$ cat src/rtl/bf16_mul_stage.sv
`default_nettype none
// ============================================================================
//  Module   : bf16_mul_stage
//  Purpose  : Sequential BF16 multiplier (iterative shift-add mantissa product),
//             valid/ready on both sides, flush-to-zero and truncating rounding.
//  Revision : 1.0  initial release
// ============================================================================
module bf16_mul_stage #(
    parameter int BITS_PER_CYCLE = 1
) (
    input  logic        clk,
    input  logic        rst,
    input  logic [15:0] num1,
    input  logic [15:0] num2,
    input  logic        in_valid,
    output logic        in_ready,
    output logic [15:0] result,
    output logic        out_valid,
    input  logic        out_ready,
    output logic        zero,
    output logic        underflow,
    output logic        overflow,
    output logic        qNaN,
    output logic        sNaN,
    output logic        positive_inf,
    output logic        negative_inf
);

    localparam int         c_ITERS  = 8 / BITS_PER_CYCLE;
    localparam logic [3:0] c_LAST   = 4'(c_ITERS - 1);
    // Bit positions inside the packed flag vector
    localparam int c_F_ZERO = 6;
    localparam int c_F_UNF  = 5;
    localparam int c_F_OVF  = 4;
    localparam int c_F_QNAN = 3;
    localparam int c_F_SNAN = 2;
    localparam int c_F_PINF = 1;
    localparam int c_F_NINF = 0;

    typedef enum logic [1:0] {
        S_IDLE = 2'd0,
        S_CALC = 2'd1,
        S_NORM = 2'd2,
        S_DONE = 2'd3
    } state_t;

    state_t      r_state;
    state_t      w_state_nxt;

    logic        r_sign;
    logic [7:0]  r_e1;
    logic [7:0]  r_e2;
    logic [15:0] r_mcand;
    logic [7:0]  r_mplier;
    logic [15:0] r_acc;
    logic [3:0]  r_cnt;
    logic [15:0] r_result;
    logic [6:0]  r_flags;

    logic        w_accept;
    logic        w_sign;
    logic        w_a_zero, w_a_inf, w_a_nan, w_a_snan;
    logic        w_b_zero, w_b_inf, w_b_nan, w_b_snan;
    logic        w_special;
    logic [15:0] w_spec_result;
    logic [6:0]  w_spec_flags;
    logic [15:0] w_pp_sum;
    logic signed [9:0] w_exp_base;
    logic signed [9:0] w_exp;
    logic [6:0]  w_mant;
    logic [15:0] w_norm_result;
    logic [6:0]  w_norm_flags;
    logic        w_unused_bits;

    assign in_ready = (r_state == S_IDLE) | ((r_state == S_DONE) & out_ready);
    assign w_accept = in_valid & in_ready;
    assign w_sign   = num1[15] ^ num2[15];

    // Operand classification; exponent 0 flushes any mantissa to zero
    assign w_a_zero = (num1[14:7] == 8'h00);
    assign w_a_inf  = (num1[14:7] == 8'hFF) & (num1[6:0] == 7'h00);
    assign w_a_nan  = (num1[14:7] == 8'hFF) & (num1[6:0] != 7'h00);
    assign w_a_snan = w_a_nan & ~num1[6];
    assign w_b_zero = (num2[14:7] == 8'h00);
    assign w_b_inf  = (num2[14:7] == 8'hFF) & (num2[6:0] == 7'h00);
    assign w_b_nan  = (num2[14:7] == 8'hFF) & (num2[6:0] != 7'h00);
    assign w_b_snan = w_b_nan & ~num2[6];

    assign w_special = w_a_zero | w_a_inf | w_a_nan | w_b_zero | w_b_inf | w_b_nan;

    always_comb begin
        w_spec_result = 16'h0000;
        w_spec_flags  = 7'b0;
        if (w_a_nan | w_b_nan | (w_a_inf & w_b_zero) | (w_a_zero & w_b_inf)) begin
            w_spec_result          = 16'h7FC0;
            w_spec_flags[c_F_QNAN] = 1'b1;
            w_spec_flags[c_F_SNAN] = w_a_snan | w_b_snan;
        end else if (w_a_inf | w_b_inf) begin
            w_spec_result          = {w_sign, 8'hFF, 7'h00};
            w_spec_flags[c_F_PINF] = ~w_sign;
            w_spec_flags[c_F_NINF] = w_sign;
        end else if (w_a_zero | w_b_zero) begin
            w_spec_result          = {w_sign, 15'h0000};
            w_spec_flags[c_F_ZERO] = 1'b1;
        end
    end

    // Low multiplier bits select shifted copies of the multiplicand this cycle
    always_comb begin
        w_pp_sum = 16'h0000;
        for (int k = 0; k < BITS_PER_CYCLE; k++) begin
            if (r_mplier[k]) begin
                w_pp_sum = w_pp_sum + (r_mcand << k);
            end
        end
    end

    assign w_exp_base = $signed({2'b00, r_e1}) + $signed({2'b00, r_e2}) - 10'sd127;
    assign w_exp      = r_acc[15] ? (w_exp_base + 10'sd1) : w_exp_base;
    assign w_mant     = r_acc[15] ? r_acc[14:8] : r_acc[13:7];
    assign w_unused_bits = ^r_acc[6:0];

    always_comb begin
        w_norm_result = {r_sign, w_exp[7:0], w_mant};
        w_norm_flags  = 7'b0;
        if (w_exp >= 10'sd255) begin
            w_norm_result          = {r_sign, 8'hFF, 7'h00};
            w_norm_flags[c_F_OVF]  = 1'b1;
            w_norm_flags[c_F_PINF] = ~r_sign;
            w_norm_flags[c_F_NINF] = r_sign;
        end else if (w_exp <= 10'sd0) begin
            w_norm_result          = {r_sign, 15'h0000};
            w_norm_flags[c_F_UNF]  = 1'b1;
            w_norm_flags[c_F_ZERO] = 1'b1;
        end
    end

    always_ff @(posedge clk) begin
        if (rst) begin
            r_state <= S_IDLE;
        end else begin
            r_state <= w_state_nxt;
        end
    end

    always_comb begin
        w_state_nxt = r_state;
        case (r_state)
            S_IDLE: begin
                if (w_accept) begin
                    w_state_nxt = w_special ? S_DONE : S_CALC;
                end
            end
            S_CALC: begin
                if (r_cnt == c_LAST) begin
                    w_state_nxt = S_NORM;
                end
            end
            S_NORM: begin
                w_state_nxt = S_DONE;
            end
            S_DONE: begin
                if (w_accept) begin
                    w_state_nxt = w_special ? S_DONE : S_CALC;
                end else if (out_ready) begin
                    w_state_nxt = S_IDLE;
                end
            end
            default: begin
                w_state_nxt = S_IDLE;
            end
        endcase
    end

    always_ff @(posedge clk) begin
        if (rst) begin
            r_sign   <= 1'b0;
            r_e1     <= 8'h00;
            r_e2     <= 8'h00;
            r_mcand  <= 16'h0000;
            r_mplier <= 8'h00;
            r_acc    <= 16'h0000;
            r_cnt    <= 4'h0;
            r_result <= 16'h0000;
            r_flags  <= 7'b0;
        end else if (w_accept) begin
            r_sign   <= w_sign;
            r_e1     <= num1[14:7];
            r_e2     <= num2[14:7];
            r_mcand  <= {8'h00, 1'b1, num1[6:0]};
            r_mplier <= {1'b1, num2[6:0]};
            r_acc    <= 16'h0000;
            r_cnt    <= 4'h0;
            if (w_special) begin
                r_result <= w_spec_result;
                r_flags  <= w_spec_flags;
            end
        end else if (r_state == S_CALC) begin
            r_acc    <= r_acc + w_pp_sum;
            r_mcand  <= r_mcand << BITS_PER_CYCLE;
            r_mplier <= r_mplier >> BITS_PER_CYCLE;
            r_cnt    <= r_cnt + 4'h1;
        end else if (r_state == S_NORM) begin
            r_result <= w_norm_result;
            r_flags  <= w_norm_flags;
        end
    end

    assign out_valid    = (r_state == S_DONE);
    assign result       = r_result;
    assign zero         = r_flags[c_F_ZERO];
    assign underflow    = r_flags[c_F_UNF];
    assign overflow     = r_flags[c_F_OVF];
    assign qNaN         = r_flags[c_F_QNAN];
    assign sNaN         = r_flags[c_F_SNAN];
    assign positive_inf = r_flags[c_F_PINF];
    assign negative_inf = r_flags[c_F_NINF];

endmodule
`default_nettype wire

$ cat config.mk
export PLATFORM = ihp-sg13g2
export DESIGN_NAME = bf16_mul_stage
export DESIGN_NICKNAME = d
export VERILOG_FILES = /design/src/rtl/bf16_mul_stage.sv
export SDC_FILE = /design/constraint.sdc
export NUM_CORES = 1
export LEC_CHECK = 0
export BUFFER_PORTS_ARGS = -buffer_cell sg13g2_buf_2
export CAP_MARGIN = 40
export CORE_MARGIN = 20
export CORE_UTILIZATION = 55
export DETAILED_ROUTE_END_ITERATION = 6
export PLACE_DENSITY = 0.75
export SLEW_MARGIN = 10
export SYNTH_ARGS = -nofsm -noshare
export SYNTH_HDL_FRONTEND = slang
export SYNTH_SLANG_ARGS = --single-unit
$ cat constraint.sdc
create_clock -name clk -period 2.9 [get_ports clk]
set_input_delay 0.29 -clock clk [delete_from_list [all_inputs] [get_ports clk]]
set_output_delay 0.29 -clock clk [all_outputs]
set_load 0.05 [all_outputs]
==> flow_summary.ini, run 1 <==
[floorplanning]
die-height_um = 180
rows = 36
die_span_in_x_um = 180
number_of_ports_placed_on_the_die_boundary = 61
tapcell.inserted = 0
design.die.area_sq_um = 32400
initial_core_util = 0.567
core_sq_um = 19000

[timing]
final.hold.worst_slack_ns = 0.165
final.setup.tns_ns = 0
drv_slew = 0
max_fanout_violation_count = 1
report.final.setup_viol = 0
timing.fmax_mhz = 403
worst_tran_pin_value_ns = 0.421
unrepaired_setup_endpoints_after_global_routing = false
report.final.hold_viol_count = 0
max-slew-margin-rel = 0.832
min_period_ns = 2.48
period_share = 0.856
worst_clock_skew_ns = 0.00639

[setup_path]
timing.critical_path.slowest_cell_delay_ns = 0.38
path_max_fanout = 8
start_kind = register
critPathBufInv = 0
timing.setup.critical_path_class = reg2reg
timing.critical_path.max_delay_family = simple AND/OR/NAND/NOR gates
path_common_cell = a221oi_1
cp.required_ns = 3.07
crit_path_end_kind = register
cp_cell_sequence = nand2_2 > a221oi_1 > xnor2_1 > and4_1 > a21o_1 > a22oi_1 > nand3_1 > nand4_1 > o21ai_1 > a221oi_1 > nor3_2
data_arrival_time_of_the_critical_path_ns = 2.65
critical_path.slowest_cell = nand4_1

[run_status]
status = finished, violations left
failing_checks = max-fanout violations

[synth]
post_synth_top_area_share = 0.391
synth_largest_area_cell = dfrbpq_1
syn_area_per_cell_sq_um = 13.8
synth.lib_cells_used.distinct = 37
mappedNetlistArea_sq_um = 10800
synthTopCellsByArea = dfrbpq_1 (39%), nand2_1 (9.4%), a21oi_1 (6.6%)
yosysSeqAreaShare = 0.391
synth_ff_type = dfrbpq_1
ys_ff_latch = 86
yosysMostFrequentCell = nand2_1
synth_common_cells = nand2_1 (140), dfrbpq_1 (86), a21oi_1 (78)
postSynthCellCount = 783
yosysWarningCount = 1

[clocking]
buffer_type_at_the_clock_tree_root = buf_8
postCtsSetupRepairBufs = 0
htree_levels = 4
cts.path.max_buffers = 2
cts_hold_buffers = 0
cts_made_buffers = 17
clk_latency_ns = 0.30
worst_setup_hold_path_clk_slew_ns = 0.03
cts.repair.resized = 0
clock-sinks = 86
tritoncts = done

[cells_and_area]
fin_util = 0.652
area_delta_synth_final_pct = 15.1
sequential_cell_area_sq_um = 4210
antenna-diode-count = 0
multiInputGateArea_sq_um = 5720
final.fill_count = 1000
nNetsFinal = 959
drive_gt1_frac = 0.0934

[power]
power.static_leakage_nw = 468
peakVddDrop_mv = 3.22
pwr_density_cell_nw_per_um2 = 275

[route]
metal3_wirelength_um = 9300
drt_iter0_drc = 245
metal4RoutedLength_um = 763
postRouteWirelength_um = 20400
routed_metal2_length_um = 10300
vias = 5676
drt_drc_violations_left = 0
firstDrtPassIters = 4
drt.antenna.violating_nets = 0
vias_per_cell = 6.10
post_drt_wl_per_cell_um = 21.9

[flow_run]
max_cap_viol_count = 0

[global_route]
via_count_of_the_first_global_routing_pass = 5693
grt_antenna_before_repair = 0
grt_util_all_layers = 0.0891
grt_pass1_wl_um = 33800
grt.overflow.total = 0
grt_start_max_net_pins = 17

[place]
globalplace.congestion = 0.544
hpwlAfterDp_um = 16100
place.port_buffers = 60

[min_path]
timing.hold.worst.class = in2reg
==> per-layer routing <==
layer,part of all wire,vias to the layer above,track usage
Metal1,-,2937,-
Metal2,0.51,2577,0.220
Metal3,0.46,160,0.142
Metal5,0.000049,-,0
Metal4,0.037,2,0.00311
==> logic make-up after synthesis <==
kind of cell    after synthesis  synth area share
buf+inv                      99            0.0773
simple gates                346             0.268
mux                           8            0.0135
compound gates              193             0.182
flops                        86             0.391
xor+xnor                     50            0.0673
other cells                   1          0.000673
==> flip-flops by register name, indices dropped and copies added (netlist names) <==
signal	flops
r_acc	16
r_mcand	16
result	16
r_e1	8
r_e2	8
r_mplier	8
r_flags	7
r_cnt	4
r_state	2
r_sign	1
==> path summary, 6_finish.rpt <==
path,start,slack [ns],depth (start not counted),to
max reg2reg,r_e1[1],0.42,11,r_flags[6]
min reg2reg,result[0],0.28,2,result[0]
max,r_e1[1],0.42,11,r_flags[6]
min,rst,0.17,2,r_sign
==> through the flow <==
| stage | worst slack (ns) | instance area [sq um] | std cells | total power [mW] |
|---|---|---|---|---|
| floorplan | 0.954 | 11400 | 868 | 2.09 |
| global placement | 0.700 | 11600 | 904 | 2.18 |
| detailed placement | 0.479 | 11600 | 904 | 2.20 |
| CTS | 0.465 | 12400 | 931 | 3.43 |
| global route | 0.212 | 12400 | 931 | 3.53 |
| finish | 0.418 | 12400 | 931 | 3.41 |
==> worst register-to-register path, stage by stage, from the launching register on <==
cell      delay, ns
dfrbpq_1       0.23
nand2_2        0.13
a221oi_1       0.23
xnor2_1        0.26
and4_1         0.28
a21o_1         0.14
a22oi_1        0.16
nand3_1        0.09
nand4_1        0.38
o21ai_1        0.22
a221oi_1       0.15
nor3_2         0.11
==> cell usage in the layout (no fill, tap or decap), drive strengths merged <==
cell type	count
nand2	142
buf	123
dfrbpq	86
tiehi	86
a21oi	79
nor2	76
o21ai	57
inv	39
xnor2	34
and2	23
a221oi	23
a22oi	23
nor3	20
nand3	19
nand4	17
xor2	16
nand2b	12
a21o	11
nor2b	8
mux2	8
nor4	8
or2	7
and3	5
or3	4
or4	3
and4	1
nand3b	1
==> where the power goes <==
| part | internal, mW | switching (mW) | total [mW] |
|---|---|---|---|
| clock | 0.835 | 0.384 | 1.22 |
| combinational | 0.140 | 0.291 | 0.431 |
| sequential | 1.71 | 0.0489 | 1.76 |
==> cell type report <==
class / count / area share
Inverter: 29 / 0.0127
Multi-Input combinational cell: 597 / 0.462
Sequential cell: 86 / 0.340
Clock buffer: 17 / 0.0604
Timing Repair Buffer: 106 / 0.0708
Tie cell: 86 / 0.0503
Clock inverter: 10 / 0.00439
No activity file was read; power rests on OpenSTA's default activity.
==> run 2, diff against run 1 <==
--- a/config.mk
+++ b/config.mk
@@ -8,9 +8,9 @@
 export BUFFER_PORTS_ARGS = -buffer_cell sg13g2_buf_2
 export CAP_MARGIN = 40
 export CORE_MARGIN = 20
-export CORE_UTILIZATION = 55
+export CORE_UTILIZATION = 50
 export DETAILED_ROUTE_END_ITERATION = 6
-export PLACE_DENSITY = 0.75
+export PLACE_DENSITY = 0.69
 export SLEW_MARGIN = 10
 export SYNTH_ARGS = -nofsm -noshare
 export SYNTH_HDL_FRONTEND = slang
==> run 2 against run 1 <==
  * The flow still finishes with violations (max-fanout violations)
  * Wire length increased by 2.4%
  * Total power increased by 0.23%
  * Clock power about the same
  * Sequential share of layout area decreased by 0.084 points
  * Critical path depth unchanged
  * Cell area increased by 0.25%
  * Die area increased by 7.7%
  * Non-clock buffer count increased by 4
  * Cell count increased by 0.43%
  * Sequential power about the same
  * Setup slack improved by 0.0075 ns
  * Combinational power about the same
  * Critical path type unchanged
==> flow_summary.ini, run 2 (synthesized netlist as in run 1, its figures left out) <==
[floorplanning]
die_span_in_x_um = 187
number_of_ports_placed_on_the_die_boundary = 61
core_sq_um = 21000
die-height_um = 187
initial_core_util = 0.513
tapcell.inserted = 0
rows = 38
design.die.area_sq_um = 34900

[clocking]
htree_levels = 4
clock-sinks = 86
cts.path.max_buffers = 2
cts_made_buffers = 17
cts_hold_buffers = 0
clk_latency_ns = 0.30
cts.repair.resized = 0
postCtsSetupRepairBufs = 0
tritoncts = done
buffer_type_at_the_clock_tree_root = buf_8
worst_setup_hold_path_clk_slew_ns = 0.03

[route]
vias_per_cell = 5.96
drt_drc_violations_left = 0
firstDrtPassIters = 4
vias = 5569
post_drt_wl_per_cell_um = 22.3
postRouteWirelength_um = 20900
drt.antenna.violating_nets = 0
drt_iter0_drc = 236

[cells_and_area]
finalNonFillerCells = 935
mostFrequentLayoutCells = nand2_1 (140), dfrbpq_1 (86), tiehi (86)
drive_gt1_frac = 0.0941
final.fill_count = 1178
antenna-diode-count = 0
layout_commonest_cell = nand2_1
nNetsFinal = 963
fin_util = 0.591
area_delta_synth_final_pct = 15.4

[timing]
drv_slew = 0
period_share = 0.853
worst_clock_skew_ns = 0.00727
unrepaired_setup_endpoints_after_global_routing = false
timing.fmax_mhz = 404
report.final.hold_viol_count = 0
report.final.setup_viol = 0
final.setup.tns_ns = 0
max_fanout_violation_count = 1
finalWorstSetupSlack_ns = 0.425
max-slew-margin-rel = 0.827
min_period_ns = 2.47
worst_tran_pin_value_ns = 0.433

[global_route]
gr-usage-metal4 = 0.00222
grt_start_max_net_pins = 17
grt_antenna_before_repair = 0
grt_pass1_wl_um = 33800
global_route.usage.metal2 = 0.212
globalRoutemetal3Util = 0.131
grt.overflow.total = 0
grt_most_used_layer = Metal2
grt_util_all_layers = 0.0839
via_count_of_the_first_global_routing_pass = 5523

[setup_path]
cp_cell_sequence = nand2_2 > a221oi_1 > xnor2_1 > and4_1 > or2_1 > a22oi_1 > a21o_1 > nand4_1 > o21ai_1 > a221oi_1 > nor3_2
timing.critical_path.max_delay_family = compound AO/OA/AOI/OAI gates
regToRegSetupSlack_ns = 0.43
path_max_fanout = 8
beginning_of_the_critical_path = r_e1[1]
worstReg2RegStart = r_e1[1]
timing.setup.critical_path_class = reg2reg
timing.critical_path.slowest_cell_delay_ns = 0.38
critical_path.slowest_cell = nand4_1
critPathBufInv = 0
crit-reg2reg-capture = r_flags[6]
worstSetupEndpoint = r_flags[6]
cp.required_ns = 3.08
crit_path_end_kind = register
reg2regPathDepth = 11
critical_path_depth = 11
path_common_cell = a221oi_1
start_kind = register
data_arrival_time_of_the_critical_path_ns = 2.65

[power]
power.static_leakage_nw = 590
peakVddDrop_mv = 4.44
total_power_mw = 3.41
pwr_density_cell_nw_per_um2 = 275

[flow_run]
max_cap_viol_count = 0

[min_path]
timing.hold.worst.class = in2reg

[place]
post-place-cells = 908
globalplace.congestion = 0.524
pre_cts_slack_ns = 0.497
hpwlAfterDp_um = 16800
place.port_buffers = 60

[run_status]
failing_checks = max-fanout violations
status = finished, violations left
==> run 2: changes by cell type in the layout (fill, tap and decap cells not counted), sizes merged <==
| cell | previous run | this run |
|---|---|---|
| buf | 123 | 127 |
==> run 2: layout make-up <==
cell class	count	area, sq um	share of cell area
Timing Repair Buffer	110	909	0.0731
Tie cell	86	624	0.0502
Sequential cell	86	4210	0.339
Clock buffer	17	749	0.0603
Inverter	29	158	0.0127
Clock inverter	10	54.4	0.00438
Multi-Input combinational cell	597	5720	0.460
==> run 2: stage by stage <==
stage | instance area (sq um) | hold slack (ns)
floorplan | 11400 | 0.278
global placement | 11600 | 0.274
detailed placement | 11600 | 0.285
CTS | 12400 | 0.162
global route | 12400 | 0.152
finish | 12400 | 0.178
==> run 2: how the worst min path moves through the flow <==
stage	from	end	slack (ns)	cells after the start
final	rst	result[15]	0.18	2
after global routing	num1[10]	r_e1[3]	0.15	3
after CTS	num1[8]	r_e1[1]	0.16	3
after detailed placement	result[2]	result[2]	0.29	2
after global placement	result[1]	result[1]	0.27	2
after floorplan	r_mplier[5]	r_mplier[5]	0.28	2
==> run 2: per-layer routing <==
layer	share of wire	wire length, um
Metal2	0.52	10900
Metal3	0.44	9210
Metal4	0.039	812
Metal5	0	0
==> run 2: worst register-to-register path, stage delays in order (launching register included) <==
cell      delay, ns
dfrbpq_1       0.22
nand2_2        0.12
a221oi_1       0.20
xnor2_1        0.18
and4_1         0.18
or2_1          0.16
a22oi_1        0.21
a21o_1         0.18
nand4_1        0.38
o21ai_1        0.26
a221oi_1       0.16
nor3_2         0.10
==> run 2: report_power, final <==
part	switching, mW	internal (mW)
clock	0.386	0.836
combinational	0.290	0.142
sequential	0.0521	1.71
==> run 3, diff against run 2 <==
--- a/config.mk
+++ b/config.mk
@@ -9,6 +9,7 @@
 export CAP_MARGIN = 40
 export CORE_MARGIN = 20
 export CORE_UTILIZATION = 50
+export CTS_BUF_LIST = sg13g2_buf_16
 export DETAILED_ROUTE_END_ITERATION = 6
 export PLACE_DENSITY = 0.69
 export SLEW_MARGIN = 10
==> constraint.sdc (replaced) <==
create_clock -name clk -period 2.6 [get_ports clk]
set_input_delay 0.26 -clock clk [delete_from_list [all_inputs] [get_ports clk]]
set_output_delay 0.26 -clock clk [all_outputs]
set_load 0.05 [all_outputs]
==> run 3 against run 2 <==
  * The flow still finishes with violations (max-fanout violations)
  * First-iteration DRC count up 33%
  * Setup slack got worse by 0.15 ns
  * Clock skew decreased by 0.0013 ns
  * Sequential share of layout area is 0.11 points lower
  * Global-route usage fell by 0.14 points
  * Die area stayed put
  * Clock-buffer cell count stayed put
  * Fmax up 6.4%
  * Critical endpoint is now r_flags[1]
  * Largest power group unchanged
==> flow_summary.ini, run 3 (synthesized netlist as in run 1, its figures left out) <==
[run_status]
status = finished, violations left
failing_checks = max-fanout violations

[floorplanning]
core_sq_um = 21000
rows = 38
number_of_ports_placed_on_the_die_boundary = 61
tapcell.inserted = 0
die_span_in_x_um = 187
design.die.area_sq_um = 34900
die-height_um = 187
initial_core_util = 0.513

[setup_path]
path_max_fanout = 8
cp.required_ns = 2.67
reg2regPathDepth = 12
timing.critical_path.slowest_cell_delay_ns = 0.27
crit-reg2reg-capture = r_flags[1]
timing.setup.critical_path_class = reg2reg
start_kind = register
worstReg2RegStart = r_e1[1]
worstSetupEndpoint = r_flags[1]
regToRegSetupSlack_ns = 0.27
critical_path.slowest_cell = and4_1
path_common_cell = a221oi_1
beginning_of_the_critical_path = r_e1[1]
critical_path_depth = 12
critPathBufInv = 1
data_arrival_time_of_the_critical_path_ns = 2.40
crit_path_end_kind = register
cp_cell_sequence = nand2_2 > a221oi_1 > xnor2_1 > and4_1 > a21o_1 > a22oi_1 > a221oi_1 > nor3_2 > nand2_1 > buf_1 > a221oi_1 > nor3_1
timing.critical_path.max_delay_family = compound AO/OA/AOI/OAI gates

[route]
postRouteWirelength_um = 20700
post_drt_wl_per_cell_um = 22.1
drt_iter0_drc = 314
drt.antenna.violating_nets = 0
vias = 5570
firstDrtPassIters = 4
vias_per_cell = 5.94
drt_drc_violations_left = 0

[min_path]
timing.hold.worst.class = in2reg

[timing]
worst_tran_pin_value_ns = 0.366
drv_slew = 0
max-slew-margin-rel = 0.854
period_share = 0.894
min_period_ns = 2.33
timing.fmax_mhz = 430
max_fanout_violation_count = 1
worst_clock_skew_ns = 0.00597
report.final.setup_viol = 0
final.setup.tns_ns = 0
report.final.hold_viol_count = 0
unrepaired_setup_endpoints_after_global_routing = false

[global_route]
global_route.usage.metal2 = 0.206
via_count_of_the_first_global_routing_pass = 5513
gr-usage-metal4 = 0.00235
grt_most_used_layer = Metal2
grt_antenna_before_repair = 0
grt_pass1_wl_um = 33300
grt_util_all_layers = 0.0825
globalRoutemetal3Util = 0.130
grt_start_max_net_pins = 17
grt.overflow.total = 0

[place]
globalplace.congestion = 0.522
place.port_buffers = 60
cell_area_after_placement_sq_um = 11600
hpwlAfterDp_um = 16600

[clocking]
buffer_type_at_the_clock_tree_root = buf_16
clock-sinks = 86
cts_made_buffers = 17
clk_latency_ns = 0.22
cts_hold_buffers = 0
tritoncts = done
cts.path.max_buffers = 2
worst_setup_hold_path_clk_slew_ns = 0.02
htree_levels = 4

[power]
clock_power_share = 0.360
peakVddDrop_mv = 6.00
p_seq_frac = 0.513
power_switching_share = 0.211
power.switching_mw = 0.809
total_power_mw = 3.83
p_int_mw = 3.02
power.static_leakage_nw = 586
pwr_density_cell_nw_per_um2 = 307
combinationalPowerShare = 0.127

[cells_and_area]
nNetsFinal = 965
area_delta_synth_final_pct = 15.7
antenna-diode-count = 0
fin_area_sq_um = 12500
mostFrequentLayoutCells = nand2_1 (140), dfrbpq_1 (86), tiehi (86)
drive_gt1_frac = 0.0939
layout_commonest_cell = nand2_1

[flow_run]
max_cap_viol_count = 0
## run 3: changes by cell type in the layout (fill, tap and decap cells not counted)
cell    delta
buf_1      +2
buf_8      -1
buf_2      -1
buf_4      +1
buf_16     +1
## run 3: worst register-to-register path: stages (launching register included)
cell	delay, ns
dfrbpq_1	0.22
nand2_2	0.13
a221oi_1	0.20
xnor2_1	0.23
and4_1	0.27
a21o_1	0.14
a22oi_1	0.16
a221oi_1	0.23
nor3_2	0.10
nand2_1	0.08
buf_1	0.17
a221oi_1	0.13
nor3_1	0.13
## run 3: cell type report
cell class	count	area, sq um
fillers	1191	8550
multi-input cells	597	5720
flip-flops and latches	86	4210
repair buffers	112	929
clock buffers	17	771
tie cells	86	624
inverters	29	158
clock inverters	10	54.4
## run 3: how the worst min path moves through the flow
stage / depth (start not counted) / slack, ns / endpoint / from
3_3_place_gp: 2 / 0.27 / result[5] / result[5]
3_5_place_dp: 2 / 0.28 / result[0] / result[0]
4_1_cts: 3 / 0.21 / r_e1[3] / num1[10]
6_report: 3 / 0.23 / r_mcand[0] / num1[0]
2_1_floorplan: 2 / 0.28 / r_mplier[5] / r_mplier[5]
5_1_grt: 3 / 0.21 / r_mplier[1] / num2[1]
## run 3: timing repair
item	in CTS	in global routing
setup buffers	0	1
endpoints found under the setup margin	0	1
resized for setup	0	0
## run 3: power groups by stage
stage                     Clock (mW)  Combinational [mW]  Sequential, mW
after CTS                       1.40               0.484            1.96
after global placement             0               0.471            1.97
after global routing            1.46               0.537            1.97
after detailed placement           0               0.481            1.98
final                           1.38               0.486            1.96
after floorplan                    0               0.343            1.99
## run 3: routing by layer
metal / part of all wire / routed length [um]
Metal2: 0.51 / 10700
Metal3: 0.45 / 9330
Metal4: 0.035 / 736
Metal5: 0 / 0
## run 3: metrics by stage
| stage | cells | setup slack [ns] | hold WS, ns | utilization |
|---|---|---|---|---|
| 5_1_grt | 937 | 0.0946 | 0.206 | 0.593 |
| 4_1_cts | 936 | 0.156 | 0.207 | 0.593 |
| 6_report | 937 | 0.274 | 0.228 | 0.593 |
| 3_5_place_dp | 909 | 0.186 | 0.284 | 0.554 |
| 2_1_floorplan | 868 | 0.654 | 0.278 | - |
| 3_3_place_gp | 909 | 0.364 | 0.274 | 0.554 |
